[src/rtl/snake_pkg.sv]
// ---------------------------------------------------------------------------
// snake_pkg: shared heading/state encodings for the snake game core.
// Rev 1.0
// ---------------------------------------------------------------------------
`default_nettype none

package snake_pkg;

    typedef enum logic [1:0] {
        LEFT  = 2'b00,
        DOWN  = 2'b01,
        UP    = 2'b10,
        RIGHT = 2'b11
    } heading_t;

    typedef enum logic [1:0] {
        RUN    = 2'b00,
        CALC   = 2'b01,
        COMMIT = 2'b10,
        OVER   = 2'b11
    } state_t;

    localparam int unsigned DIR_LEFT  = 0;
    localparam int unsigned DIR_DOWN  = 1;
    localparam int unsigned DIR_UP    = 2;
    localparam int unsigned DIR_RIGHT = 3;

    // The encoding makes every heading the bitwise complement of its reverse.
    function automatic heading_t opposite(heading_t h);
        return heading_t'(~h);
    endfunction

endpackage

`default_nettype wire

[src/rtl/snake_body_fifo.sv]
// ---------------------------------------------------------------------------
// snake_body_fifo: ring buffer of body coordinates, head pushed, tail popped.
// Rev 1.0
// ---------------------------------------------------------------------------
`default_nettype none

module snake_body_fifo #(
    parameter int MAX_LEN  = 16,
    parameter int INIT_LEN = 3,
    parameter int XW       = 3,
    parameter int YW       = 3
) (
    input  logic          clk,
    input  logic          clear_n,
    input  logic          init_i,
    input  logic          push_i,
    input  logic [XW-1:0] push_x_i,
    input  logic [YW-1:0] push_y_i,
    input  logic          pop_i,
    output logic [XW-1:0] tail_x_o,
    output logic [YW-1:0] tail_y_o
);

    localparam int PW = (MAX_LEN > 1) ? $clog2(MAX_LEN) : 1;
    localparam logic [PW-1:0] c_LAST    = PW'(MAX_LEN - 1);
    localparam logic [PW-1:0] c_WR_INIT = PW'(INIT_LEN % MAX_LEN);

    logic [XW-1:0] mem_x_q [MAX_LEN];
    logic [YW-1:0] mem_y_q [MAX_LEN];
    logic [PW-1:0] wr_q;
    logic [PW-1:0] rd_q;

    function automatic logic [PW-1:0] next_ptr(logic [PW-1:0] p);
        return (p == c_LAST) ? '0 : p + 1'b1;
    endfunction

    always_ff @(posedge clk or negedge clear_n) begin
        if (!clear_n) begin
            for (int i = 0; i < MAX_LEN; i++) begin
                mem_x_q[i] <= (i < INIT_LEN) ? XW'(i) : '0;
                mem_y_q[i] <= '0;
            end
            wr_q <= c_WR_INIT;
            rd_q <= '0;
        end else if (init_i) begin
            for (int i = 0; i < MAX_LEN; i++) begin
                mem_x_q[i] <= (i < INIT_LEN) ? XW'(i) : '0;
                mem_y_q[i] <= '0;
            end
            wr_q <= c_WR_INIT;
            rd_q <= '0;
        end else begin
            if (push_i) begin
                mem_x_q[wr_q] <= push_x_i;
                mem_y_q[wr_q] <= push_y_i;
                wr_q          <= next_ptr(wr_q);
            end
            if (pop_i) begin
                rd_q <= next_ptr(rd_q);
            end
        end
    end

    assign tail_x_o = mem_x_q[rd_q];
    assign tail_y_o = mem_y_q[rd_q];

endmodule

`default_nettype wire

[src/rtl/snake_engine.sv]
// ---------------------------------------------------------------------------
// snake_engine: snake game core (movement, growth, collisions, bitmap readout).
// Rev 1.0
// ---------------------------------------------------------------------------
`default_nettype none

module snake_engine
    import snake_pkg::*;
#(
    parameter  int GRID_W   = 8,
    parameter  int GRID_H   = 8,
    parameter  int MAX_LEN  = 16,
    parameter  int INIT_LEN = 3,
    parameter  int WRAP     = 0,
    localparam int XW       = $clog2(GRID_W),
    localparam int YW       = $clog2(GRID_H),
    localparam int LW       = $clog2(MAX_LEN + 1)
) (
    input  logic              clk,
    input  logic              clear_n,
    input  logic              step,
    input  logic [3:0]        direction,
    input  logic              restart,
    input  logic              food_valid,
    input  logic [XW-1:0]     food_x,
    input  logic [YW-1:0]     food_y,
    output logic              food_eaten,
    output logic              game_over,
    output logic [LW-1:0]     length,
    output logic [XW-1:0]     head_x,
    output logic [YW-1:0]     head_y,
    input  logic [YW-1:0]     rd_row,
    output logic [GRID_W-1:0] rd_data
);

    localparam logic [XW-1:0]     c_XMAX     = XW'(GRID_W - 1);
    localparam logic [YW-1:0]     c_YMAX     = YW'(GRID_H - 1);
    localparam logic [LW-1:0]     c_MAX_LEN  = LW'(MAX_LEN);
    localparam logic [LW-1:0]     c_INIT_LEN = LW'(INIT_LEN);
    localparam logic [XW-1:0]     c_HEAD_X0  = XW'(INIT_LEN - 1);
    localparam logic [GRID_W-1:0] c_ROW0     = GRID_W'((64'd1 << INIT_LEN) - 64'd1);
    localparam logic              c_EDGE_DIE = (WRAP == 0);

    state_t              state_q;
    heading_t            heading_q, pending_q, req_d;
    logic                req_valid_d;
    logic [XW-1:0]       head_x_q, nx_d, nx_q, tail_x;
    logic [YW-1:0]       head_y_q, ny_d, ny_q, tail_y;
    logic [LW-1:0]       length_q;
    logic                game_over_q, food_eaten_q;
    logic [GRID_W-1:0]   rd_data_q;
    logic [GRID_W-1:0]   bitmap_q [GRID_H];
    logic                oob_d, eat_d, grow_d, hit_d;
    logic                oob_q, eat_q, grow_q, hit_q;
    logic                push, pop;

    always_comb begin
        req_valid_d = 1'b1;
        req_d       = RIGHT;
        if (direction[DIR_RIGHT])     req_d = RIGHT;
        else if (direction[DIR_LEFT]) req_d = LEFT;
        else if (direction[DIR_DOWN]) req_d = DOWN;
        else if (direction[DIR_UP])   req_d = UP;
        else                          req_valid_d = 1'b0;
    end

    always_ff @(posedge clk or negedge clear_n) begin
        if (!clear_n)                                            pending_q <= RIGHT;
        else if (restart)                                        pending_q <= RIGHT;
        else if (req_valid_d && req_d != opposite(heading_q))    pending_q <= req_d;
    end

    // Next-head candidate uses the pending heading, which CALC commits.
    always_comb begin
        nx_d  = head_x_q;
        ny_d  = head_y_q;
        oob_d = 1'b0;
        case (pending_q)
            RIGHT: if (head_x_q == c_XMAX) begin nx_d = '0;     oob_d = c_EDGE_DIE; end
                   else nx_d = head_x_q + 1'b1;
            LEFT:  if (head_x_q == '0)     begin nx_d = c_XMAX; oob_d = c_EDGE_DIE; end
                   else nx_d = head_x_q - 1'b1;
            DOWN:  if (head_y_q == c_YMAX) begin ny_d = '0;     oob_d = c_EDGE_DIE; end
                   else ny_d = head_y_q + 1'b1;
            default: if (head_y_q == '0)   begin ny_d = c_YMAX; oob_d = c_EDGE_DIE; end
                   else ny_d = head_y_q - 1'b1;
        endcase
        eat_d  = food_valid && (nx_d == food_x) && (ny_d == food_y);
        grow_d = eat_d && (length_q < c_MAX_LEN);
        // The tail cell is vacated in the same move unless the snake grows.
        hit_d  = !oob_d && bitmap_q[ny_d][nx_d] &&
                 !(!grow_d && nx_d == tail_x && ny_d == tail_y);
    end

    always_ff @(posedge clk or negedge clear_n) begin
        if (!clear_n) begin
            state_q      <= RUN;
            heading_q    <= RIGHT;
            head_x_q     <= c_HEAD_X0;
            head_y_q     <= '0;
            length_q     <= c_INIT_LEN;
            game_over_q  <= 1'b0;
            food_eaten_q <= 1'b0;
            rd_data_q    <= '0;
            {nx_q, ny_q, oob_q, eat_q, grow_q, hit_q} <= '0;
            for (int r = 0; r < GRID_H; r++) bitmap_q[r] <= (r == 0) ? c_ROW0 : '0;
        end else if (restart) begin
            state_q      <= RUN;
            heading_q    <= RIGHT;
            head_x_q     <= c_HEAD_X0;
            head_y_q     <= '0;
            length_q     <= c_INIT_LEN;
            game_over_q  <= 1'b0;
            food_eaten_q <= 1'b0;
            rd_data_q    <= '0;
            {nx_q, ny_q, oob_q, eat_q, grow_q, hit_q} <= '0;
            for (int r = 0; r < GRID_H; r++) bitmap_q[r] <= (r == 0) ? c_ROW0 : '0;
        end else begin
            food_eaten_q <= 1'b0;
            rd_data_q    <= (rd_row <= c_YMAX) ? bitmap_q[rd_row] : '0;
            case (state_q)
                RUN: if (step) state_q <= CALC;
                CALC: begin
                    heading_q <= pending_q;
                    nx_q      <= nx_d;
                    ny_q      <= ny_d;
                    oob_q     <= oob_d;
                    eat_q     <= eat_d;
                    grow_q    <= grow_d;
                    hit_q     <= hit_d;
                    state_q   <= COMMIT;
                end
                COMMIT: begin
                    if (oob_q || hit_q) begin
                        game_over_q <= 1'b1;
                        state_q     <= OVER;
                    end else begin
                        if (!grow_q) bitmap_q[tail_y][tail_x] <= 1'b0;
                        bitmap_q[ny_q][nx_q] <= 1'b1;
                        head_x_q     <= nx_q;
                        head_y_q     <= ny_q;
                        if (grow_q) length_q <= length_q + 1'b1;
                        food_eaten_q <= eat_q;
                        state_q      <= RUN;
                    end
                end
                default: state_q <= OVER;
            endcase
        end
    end

    assign push = (state_q == COMMIT) && !restart && !(oob_q || hit_q);
    assign pop  = push && !grow_q;

    snake_body_fifo #(
        .MAX_LEN  (MAX_LEN),
        .INIT_LEN (INIT_LEN),
        .XW       (XW),
        .YW       (YW)
    ) u_body (
        .clk      (clk),
        .clear_n  (clear_n),
        .init_i   (restart),
        .push_i   (push),
        .push_x_i (nx_q),
        .push_y_i (ny_q),
        .pop_i    (pop),
        .tail_x_o (tail_x),
        .tail_y_o (tail_y)
    );

    assign food_eaten = food_eaten_q;
    assign game_over  = game_over_q;
    assign length     = length_q;
    assign head_x     = head_x_q;
    assign head_y     = head_y_q;
    assign rd_data    = rd_data_q;

endmodule

`default_nettype wire

[config.mk]
export PLATFORM = ihp-sg13g2
export DESIGN_NAME = snake_engine
export DESIGN_NICKNAME = d
export VERILOG_FILES = /design/src/rtl/snake_pkg.sv /design/src/rtl/snake_body_fifo.sv /design/src/rtl/snake_engine.sv
export SDC_FILE = /design/constraint.sdc
export NUM_CORES = 1
export LEC_CHECK = 0
export BUFFER_PORTS_ARGS = -buffer_cell sg13g2_buf_4
export CORE_ASPECT_RATIO = 1.2
export CORE_UTILIZATION = 35
export CTS_CLUSTER_SIZE = 5
export DETAILED_ROUTE_END_ITERATION = 8
export SLEW_MARGIN = 30
export SYNTH_ARGS = -nofsm -noshare
export SYNTH_HDL_FRONTEND = slang
export SYNTH_SLANG_ARGS = --single-unit
[constraint.sdc]
create_clock -name clk -period 1.96 [get_ports clk]
set_input_delay 0.196 -clock clk [delete_from_list [all_inputs] [get_ports clk]]
set_output_delay 0.196 -clock clk [all_outputs]
set_load 0.02 [all_outputs]
# Word-level counts from Yosys, hierarchy flattened
# Index checks and enable logic that the tools add are counted.
# word_totals
regBits	205
inputBits	18
out_inout_bits	21
wordCells	241
# op_classes
addsub	7
magnitude_cmp	15
eq_ne	15
muxes	99
n_bitwise	10
reduce_logical	38
# op_table
op	n
two-way mux 64 bit	7
two-way mux 48 bit	4
bitwise mux 48 bit	2
bitwise AND 64 bit	1
NOT 64 bit	1
OR 64 bit	1
two-way mux 3 bit	19
two-way mux 8 bit	7
binary-select mux 8 bit (select 3 bit)	2
demux 8 bit (select 3 bit)	2
two-way mux 1 bit	26
binary-select mux 3 bit (select 4 bit)	2
two-way mux 4 bit	6
two-way mux 2 bit	10
two-way mux 5 bit	4
>= comparator 4 bit, second input constant	4
logical AND 1 bit	16
NOT 3 -> 4 bit	4
nonzero test 2 bit	7
demux 3 bit (select 4 bit)	1
== test 3 bit	4
less-than comparator 3 x 4 -> 1 bit, second input constant	3
one-hot mux 3 bit (2 select lines)	2
>= comparator 5 bit, second input constant	2
other kinds (28)	47

# Logic depth before layout (Yosys ltp)
# Gate-level depths: netlist (run 1).
# logic_depth
word_depth	20
depth_mapped	13
mapped_depth_nobuf	9

# By module
# A second synthesis (run 1) with hierarchy kept.
# hier_totals
cells_unflattened	1363
area_unflattened_um2	22553.5
# modules_own_cells
module	instances	cells_per_inst	area_each_um2	seq_area_each_um2
snake_engine	1	802	12420.2	4947.9
snake_body_fifo	1	561	10133.3	5094.8

# Worst setup path after synthesis (run 1)
# No wires, ideal clock.
# synth_path
path_type	register to register
startpoint	reg pending_q[0]
endpoint	reg hit_q
setup_time_ns	0.119
arrival_time_ns	1.503
t_required_ns	1.841
path_slack_ns	0.338
path_stages_with_launch	11
n_path_buf	3
synth_period_minus_slack_ns	1.622
path_cell_list	dfrbpq_1 buf_16 xnor2_1 buf_8 xnor2_1 buf_8 mux4_1 mux4_1 nor2_1 nor3_2 a21o_1
# synth_via
elab_chain_cells	13
word_cells_on_any_way	29
cone_classes	eq/ne (6); mux (10); bitwise (1); reduce/logical (12)
# synth_lines
item	line	text
from (decl)	snake_engine.sv:45	heading_t heading_q, pending_q, req_d;
from (signal assigned)	snake_engine.sv:70	else if (req_valid_d && req_d != opposite(heading_q)) pending_q <= req_d;
== test 2 bit / logical NOT 2 bit (equally long branches)	snake_engine.sv:78	case (pending_q)
OR reduction 2 bit (no line) / one-hot mux 3 bit (2 select lines) (equally long branches)	n/a	
one-hot mux 3 bit (2 select lines) / == test 3 bit (equally long branches)	snake_engine.sv:78, snake_engine.sv:88	
NOT 3 -> 4 bit (implied by the code) (tied with other cells)	snake_engine.sv:91	hit_d = !oob_d && bitmap_q[ny_d][nx_d] &&
binary-select mux 8 bit (select 3 bit) / logical AND 1 bit (equally long branches)	snake_engine.sv:91, snake_engine.sv:88	
two-way mux 8 bit (implied by the code) / logical AND 1 bit (equally long branches)	snake_engine.sv:91, snake_engine.sv:89	
two-way mux 8 bit (implied by the code) / logical NOT 1 bit (equally long branches)	snake_engine.sv:91, snake_engine.sv:92	
binary-select mux 1 bit (select 3 bit) / logical AND 1 bit (equally long branches)	snake_engine.sv:91, snake_engine.sv:92	
two-way mux 1 bit (implied by the code) / logical AND 1 bit (equally long branches)	snake_engine.sv:91, snake_engine.sv:92	
logical AND 1 bit / logical NOT 1 bit (equally long branches)	snake_engine.sv:91, snake_engine.sv:92	
logical AND 1 bit *	snake_engine.sv:91	
two-way mux 1 bit *	snake_engine.sv:121	case (state_q)
two-way mux 1 bit *	snake_engine.sv:107	end else if (restart) begin
to (signal assigned)	snake_engine.sv:130	hit_q <= hit_d;
to (decl)	snake_engine.sv:54	logic oob_q, eat_q, grow_q, hit_q;
# Every way passes the cells marked *; elsewhere a longest branch is shown, timed or not. The select of a mux whose other input is x is not followed.
# A chain may end at the register's enable or synchronous reset.

# Final worst setup path (run 1)
# layout_path
startpoint	reg u_body.rd_q[2]
endpoint	reg bitmap_q[29] in the netlist's numbering
# layout_via
elab_chain_cells	20
word_cells_on_any_way	28
cone_classes	order compare (4); mux (17); bitwise (5); reduce/logical (2)
# layout_lines
item	line	text
from (decl)	snake_body_fifo.sv:31	logic [PW-1:0] rd_q;
from (signal assigned)	snake_body_fifo.sv:59	rd_q <= next_ptr(rd_q);
NOT 4 -> 5 bit (implied by the code) *	snake_body_fifo.sv:64, snake_body_fifo.sv:65	
binary-select mux 3 bit (select 4 bit)	snake_body_fifo.sv:64	assign tail_x_o = mem_x_q[rd_q];
two-way mux 3 bit (implied by the code) (2 in a row)	snake_body_fifo.sv:64	
less-than comparator 3 x 4 -> 1 bit (implied by the code) / >= comparator 3 x 1 -> 1 bit (equally long branches)	snake_engine.sv:138	if (!grow_q) bitmap_q[tail_y][tail_x] <= 1'b0;
logical AND 1 bit (implied by the code)	snake_engine.sv:138	
two-way mux 1 bit (implied by the code)	snake_engine.sv:138	
demux 1 bit (select 3 bit)	snake_engine.sv:138	
two-way mux 8 bit (implied by the code)	snake_engine.sv:138	
(+3 left out)	n/a	
two-way mux 64 bit *	snake_engine.sv:138	
two-way mux 64 bit *	snake_engine.sv:134	if (oob_q || hit_q) begin
two-way mux 64 bit *	snake_engine.sv:121	
two-way mux 64 bit *	snake_engine.sv:107	
OR 64 bit (no line) *	n/a	
two-way mux 64 bit *	snake_engine.sv:134	
two-way mux 64 bit *	snake_engine.sv:121	
two-way mux 64 bit *	snake_engine.sv:107	
to (signal, indexed assignment)	snake_engine.sv:138	
to (signal, indexed assignment)	snake_engine.sv:139	bitmap_q[ny_q][nx_q] <= 1'b1;
to (decl)	snake_engine.sv:52	logic [GRID_W-1:0] bitmap_q [GRID_H];
# Marks and branches as above.

==> results of run 1 <==
-- state kept, by name (all words and copies together) (netlist names), 2 cells and up --
register        count
length              5
u_body.wr_q         4
rd_data             8
head_x              3
u_body.rd_q         4
pending_q           2
ny_q                3
head_y              3
u_body.mem_y_q     48
nx_q                3
bitmap_q           64
state_q             2
u_body.mem_x_q     48
heading_q           2
-- final cells by class --
class                      instances  share of cell area
sequential                       205               0.411
multi-input combinational        857               0.397
clock buffer                      57              0.0977
timing repair buffer             230              0.0893
inverter                          23             0.00519
-- Yosys cell counts, types with 3 or more instances --
| cell type | count | area [µm²] |
|---|---|---|
| inv_1 | 22 | 120 |
| o21ai_1 | 130 | 1180 |
| mux2_1 | 35 | 635 |
| buf_1 | 92 | 668 |
| nand3_1 | 41 | 372 |
| nand2b_1 | 41 | 372 |
| nor2b_1 | 43 | 390 |
| nor4_1 | 7 | 76.2 |
| mux4_1 | 56 | 2130 |
| xnor2_1 | 22 | 319 |
| nor2_1 | 59 | 428 |
| nand4_1 | 3 | 32.7 |
| nand3b_1 | 4 | 50.8 |
| a21oi_1 | 172 | 1560 |
| nor4_2 | 3 | 65.3 |
| or3_1 | 3 | 38.1 |
| a21o_1 | 3 | 38.1 |
| nor3_1 | 20 | 181 |
| nor2_2 | 10 | 109 |
| xor2_1 | 11 | 160 |
| or2_1 | 5 | 45.4 |
| dfrbpq_1 | 205 | 10000 |
| or4_1 | 3 | 43.5 |
| a22oi_1 | 8 | 86.8 |
| buf_8 | 9 | 212 |
| nor3_2 | 4 | 65.3 |
| buf_2 | 11 | 99.8 |
| nand2_1 | 157 | 1140 |
| and2_1 | 12 | 109 |
| buf_4 | 4 | 58.1 |
-- logic make-up after synthesis --
group           share of synthesized area
xor+xnor                           0.0228
mux                                 0.132
flops                               0.478
compound gates                      0.138
simple gates                        0.170
buf+inv                            0.0598
-- per-layer routing --
layer | vias to the layer above | GRT usage
Metal1 | 4753 | -
Metal2 | 4655 | 0.192
Metal3 | 363 | 0.116
Metal4 | 8 | 0.00386
Metal5 | - | 0
-- report_power, final --
part | switching, mW | internal, mW
registers | 0.0270 | 5.71
logic | 0.361 | 0.267
clock network | 1.55 | 3.86
-- cell usage in the layout (no fill, tap or decap), drive strengths merged, types with 4 or more instances in the layout --
| cell | instances |
|---|---|
| nand3 | 41 |
| inv | 23 |
| nor2b | 44 |
| mux4 | 56 |
| buf | 287 |
| o21ai | 130 |
| nand3b | 4 |
| a21oi | 172 |
| nand2 | 157 |
| xnor2 | 22 |
| nor3 | 24 |
| nor2 | 69 |
| xor2 | 11 |
| mux2 | 35 |
| or2 | 5 |
| nand2b | 43 |
| and2 | 12 |
| dfrbpq | 205 |
| nor4 | 10 |
| a22oi | 8 |
-- repair_timing --
item,CTS,global route
setup endpoints to repair,1,69
setup buffers,2,3
gates resized for setup,0,8
pin swaps,1,4
-- stage by stage --
| stage | hold WS, ns | std cells |
|---|---|---|
| after floorplan | 0.255 | 1203 |
| after global placement | 0.287 | 1310 |
| after detailed placement | 0.289 | 1310 |
| after CTS | 0.0396 | 1369 |
| after global routing | 0.0547 | 1372 |
| final | 0.0643 | 1372 |
-- path summary, 6_finish.rpt --
kind                       cells after the start                       start                       end
hold reg to reg                                2    bitmap_q[56]$_DFFE_PN1P_  bitmap_q[56]$_DFFE_PN1P_
min in group asynchronous                      2                     clear_n  pending_q[0]$_DFFE_PN1P_
hold / removal                                 3                   rd_row[1]      rd_data[0]$_DFF_PN0_
setup reg to reg                              12  u_body.rd_q[2]$_DFFE_PN0P_  bitmap_q[29]$_DFFE_PN0P_
max in group asynchronous                      4                     clear_n  bitmap_q[39]$_DFFE_PN0P_
setup / recovery                              12  u_body.rd_q[2]$_DFFE_PN0P_  bitmap_q[29]$_DFFE_PN0P_
-- worst min-delay path: stages --
cell	delay, ns
buf_4	0.06
nand2_1	0.03
a21oi_1	0.05
==> metrics.csv, run 1 <==
stage,metric,value,unit
final_layout,final_area,24500,µm²
cts,cts_buffers,50,
floorplanning,die_y,303,µm
critical_path,crit_family,buffers and inverters,
critical_path,worstPathArrival,2.06,ns
critical_path,crit_path_start_kind,register,
cts,insertion_delay,0.32,ns
power_and_ir_drop,p_per_area,482,nW/µm²
critical_path,cp_cell_sequence,"buf_8, buf_1, nor2_1, a22oi_1, and2_1, buf_1, nand2_1, nor2b_1, buf_2, a21oi_1, o21ai_1, o21ai_1",
grt,overflow,0,
power_and_ir_drop,p_leak,2320,nW
grt,grt_max_degree,9,
routing,first_pass_iters,5,
routing,drtIter0Drc,633,
yosys,synth_area_per_cell,17.5,µm²
sta,fin_crit,1.87,ns
yosys,synth_area,21000,µm²
floorplanning,tap_cells,0,
sta,hold_violations,0,
yosys,synth_cells,1203,
yosys,synth_seq_cells,205,
grt,grt_util_all_layers,0.0761,
status,status,completed,
final_layout,fin_util,0.414,
grt,antenna_found_initial,0,
grt,grt_pass1_vias,9746,
sta,maxSlewHeadroom,0.774,
yosys,ys_warn_count,1,
routing,metal4_length,2630,µm
sta,layout_setup_ws,0.0853,ns
floorplanning,die_w,259,µm
final_layout,ff_latch_area,10100,µm²
power_and_ir_drop,total_power,11.8,mW
sta,final_max_slew_viol_count,0,
critical_path,cp_num_buf_inv,4,
yosys,synth-seq-area-share,0.478,
cts,clockBufferDepth,3,
routing,drt_wl_total,45700,µm
cts,cts-root-buf,buf_8,
critical_path,endpoint_kind,register,
place,place_ws,-0.0310,ns
critical_path,reg2reg_slack,0.09,ns
sta,skew,0.0102,ns
floorplanning,core_area,59100,µm²
floorplanning,start_util,0.356,
critical_path,max_stage_delay,0.23,ns
sta,max_freq,0.533,GHz
place,io_buffers,38,
grt,grt_pass1_wl,70600,µm
sta,finalSetupTns,0,ns
cts,ctsHoldBuffers,0,
routing,wl_metal3,19300,µm
final_layout,layout-drive-gt1-share,0.109,
final_layout,fill_cells,3513,
cts,htreeDepth,3,
place,dp_hpwl,33800,µm
critical_path,crit_required,2.15,ns
routing,drcViolationCount,0,
final_layout,multi_input_area,9700,µm²
yosys,synth-main-ff-cell,dfrbpq_1,
power_and_ir_drop,vdd_drop_max,8370,µV
floorplanning,die_area,78400,µm²
final_layout,area_growth,16.4,%
yosys,synthesis.nets,1221,
yosys,ys_types,35,
critical_path,worstPathMaxFanout,8,
routing,wl_per_cell,33.3,µm
sta,setup_violations,0,
routing,drt-vias-per-instance,7.13,
place,gp_routability_congestion,0.462,
cts,clk_pin_slew_worst_paths,0.02,ns
final_layout,nets,1385,
floorplanning,rows,70,
cts,cts_sinks,205,
sta,min_period_over_period,0.956,
routing,top_layer,Metal5,
routing,antenna_left,0,
hold_path,min_path_type,in2reg,
sta,tightest_slew,0.566,ns
critical_path,crit_type,reg2reg,
routing,vias,9779,
place,placed_area,22000,µm²
sta,drv_fanout,0,
critical_path,cp_slowest_cell,dfrbpq_2,
floorplanning,ios,39,
routing,wl_metal2,23700,µm
final_layout,diodes,0,
cts,cts_tree,built,
flow_run,drv_cap,0,
Power figures use the tool's default switching activity.
==> run 2, diff against run 1 <==
PLACE_DENSITY = 0.5   (was default)
==> run 2 against run 1 <==
Against the previous run:
- clock power about the same
- sequential cell count unchanged
- global-route usage up 0.45 points
- combinational power up 4.8%
- clock skew down 0.0026 ns
- utilization up 0.16 points
- total power up 0.39%
- first-iteration DRC count down 7.4%
- critical endpoint is now hit_q$_DFFE_PN0P_
- highest routed layer unchanged
==> metrics.csv, run 2 (synthesis gave the netlist of run 1 again) <==
stage,metric,value,unit,change
final_layout,final_cell_mix,"203 x dfrbpq_1, 171 x a21oi_1, 157 x nand2_1, 144 x buf_1, 130 x o21ai_1",,"was 201 x dfrbpq_1, 172 x a21oi_1, 163 x buf_1, 157 x nand2_1, 130 x o21ai_1"
hold_path,min_path_type,in2reg,,unchanged
routing,first_pass_iters,4,,was 5
sta,hold_violations,0,,unchanged
flow_run,drv_cap,0,,unchanged
routing,drtIter0Drc,586,,was 633
grt,grt_max_degree,9,,unchanged
routing,wl_metal3,20000,µm,was 19300 µm
power_and_ir_drop,pwr-share-clk,0.460,,about the same
sta,maxSlewHeadroom,0.846,,was 0.774
sta,skew,0.00761,ns,was 0.0102 ns
power_and_ir_drop,vdd_drop_max,6280,µV,was 8370 µV
floorplanning,die_area,78400,µm²,unchanged
final_layout,fin_util,0.416,,was 0.414
cts,cts-root-buf,buf_8,,unchanged
power_and_ir_drop,total_power,11.8,mW,about the same
power_and_ir_drop,seqPwrFrac,0.485,,was 0.487
critical_path,crit_type,reg2reg,,unchanged
place,dp_hpwl,36000,µm,was 33800 µm
sta,grt_setup_unrepaired,true,,
final_layout,fin_cells,1376,,was 1372
place,place_ws,0.0183,ns,was -0.0310 ns
sta,setup_violations,0,,unchanged
routing,wl_per_cell,35.1,µm,was 33.3 µm
cts,cts_buffers,50,,unchanged
grt,grt_pass1_vias,9926,,was 9746
sta,min_period_over_period,0.931,,was 0.956
cts,clockBufferDepth,3,,unchanged
grt,grt_pass1_wl,73400,µm,was 70600 µm
sta,fin_crit,1.83,ns,was 1.87 ns
critical_path,crit_required,2.16,ns,was 2.15 ns
power_and_ir_drop,switchingPower,1.97,mW,was 1.94 mW
power_and_ir_drop,p_comb_frac,0.056,,was 0.053
place,dp_cells,1315,,was 1310
floorplanning,core_area,59100,µm²,unchanged
critical_path,crit_path_start_kind,register,,unchanged
sta,tightest_slew,0.385,ns,was 0.566 ns
cts,htreeDepth,3,,unchanged
sta,max_freq,0.548,GHz,was 0.533 GHz
routing,drt-vias-per-instance,6.90,,was 7.13
floorplanning,die_w,259,µm,unchanged
critical_path,worstPathMaxFanout,8,,unchanged
floorplanning,rows,70,,unchanged
grt,overflow,0,,unchanged
routing,antenna_left,0,,unchanged
cts,cts_tree,built,,unchanged
final_layout,reg_top3,"bitmap_q x64, u_body.mem_x_q x48, u_body.mem_y_q x48",,unchanged
routing,vias,9489,,was 9779
floorplanning,ios,39,,unchanged
final_layout,final_common_cell,dfrbpq_1,,unchanged
power_and_ir_drop,p_leak,2310,nW,was 2320 nW
sta,drv_fanout,0,,unchanged
sta,final_max_slew_viol_count,0,,unchanged
final_layout,largest_reg_flops,64,,unchanged
final_layout,diodes,0,,unchanged
power_and_ir_drop,p_int,9.85,mW,was 9.84 mW
floorplanning,tap_cells,0,,unchanged
routing,wl_metal2,26200,µm,was 23700 µm
grt,antenna_found_initial,0,,unchanged
final_layout,layout-drive-gt1-share,0.126,,was 0.109
floorplanning,start_util,0.356,,unchanged
place,gp_routability_congestion,0.445,,was 0.462
critical_path,worstPathArrival,2.02,ns,was 2.06 ns
final_layout,top_register,bitmap_q,,unchanged
cts,clk_pin_slew_worst_paths,0.02,ns,about the same
status,status,completed,,unchanged
routing,drcViolationCount,0,,unchanged
cts,cts_sinks,205,,unchanged
sta,layout_setup_ws,0.134,ns,was 0.0853 ns
routing,top_layer,Metal5,,unchanged
final_layout,area_growth,16.9,%,was 16.4%
final_layout,nets,1389,,was 1385
power_and_ir_drop,p_per_area,482,nW/µm²,about the same
routing,drt_wl_total,48200,µm,was 45700 µm
grt,grt_util_all_layers,0.0806,,was 0.0761
cts,insertion_delay,0.31,ns,was 0.32 ns
critical_path,endpoint_kind,register,,unchanged
place,io_buffers,38,,unchanged
routing,metal4_length,2000,µm,was 2630 µm
sta,finalSetupTns,0,ns,unchanged
floorplanning,die_y,303,µm,unchanged
power_and_ir_drop,switching_share,0.167,,was 0.165
==> run 2: cell count changes in the layout (fill, tap and decap cells not counted), sizes merged <==
| cell | before | now |
|---|---|---|
| buf | 287 | 291 |
==> run 2: area by class of cell <==
cell class                      instances  area, µm²
Inverter                               23        127
Fill cell                            3564      34500
Clock buffer                           57       2390
Timing Repair Buffer                  234       2270
Sequential cell                       205      10000
Multi-Input combinational cell        857       9710
==> run 2: power by group through the flow <==
| stage | Clock [mW] | Combinational (mW) | Sequential, mW |
|---|---|---|---|
| after floorplan | 0 | 0.419 | 5.76 |
| after global placement | 0 | 0.653 | 5.78 |
| after detailed placement | 0 | 0.651 | 5.78 |
| after CTS | 5.47 | 0.655 | 5.73 |
| after global routing | 5.65 | 0.715 | 5.74 |
| final | 5.44 | 0.658 | 5.73 |
==> run 2: worst max-delay path, cell delays in order, from the launching register on <==
cell	delay (ns)
dfrbpq_2	0.22
xnor2_1	0.21
xnor2_1	0.14
buf_2	0.16
buf_8	0.13
buf_1	0.10
mux4_1	0.14
nor2_1	0.15
nor3_1	0.10
nor4_1	0.15
nor3_2	0.09
a21o_1	0.12
==> run 2: final timing paths <==
check                                    startpoint                             end  slack [ns]  cells after the start
max                        pending_q[0]$_DFFE_PN1P_               hit_q$_DFFE_PN0P_        0.13                     11
min                                         restart              grow_q$_DFFE_PN0P_        0.06                      2
max reg2reg                pending_q[0]$_DFFE_PN1P_               hit_q$_DFFE_PN0P_        0.13                     11
min reg2reg                       eat_q$_DFFE_PN0P_            food_eaten$_DFF_PN0_        0.29                      1
max in group asynchronous                   clear_n         bitmap_q[8]$_DFFE_PN0P_        1.18                      4
min in group asynchronous                   clear_n  u_body.mem_x_q[24]$_DFFE_PN0P_        0.12                      1
==> run 2: stage by stage <==
step	hold WS [ns]	cell area, µm²
2_1_floorplan	0.255	21000
3_3_place_gp	0.279	22100
3_5_place_dp	0.277	22100
4_1_cts	0.0432	24500
5_1_grt	0.0353	24500
6_report	0.0638	24500
==> run 2: what timing repair did <==
item,4_1_cts,5_1_grt
gates resized for setup,0,9
hold buffers,0,0
setup endpoints to repair,1,34
endpoints found under the hold margin,0,0
pin swaps,1,3
setup buffers,2,2
==> run 2: per-layer routing <==
metal | up-vias | track usage
Metal3 | 197 | 0.120
Metal2 | 4526 | 0.206
Metal1 | 4764 | -
Metal5 | - | 0
Metal4 | 2 | 0.00327
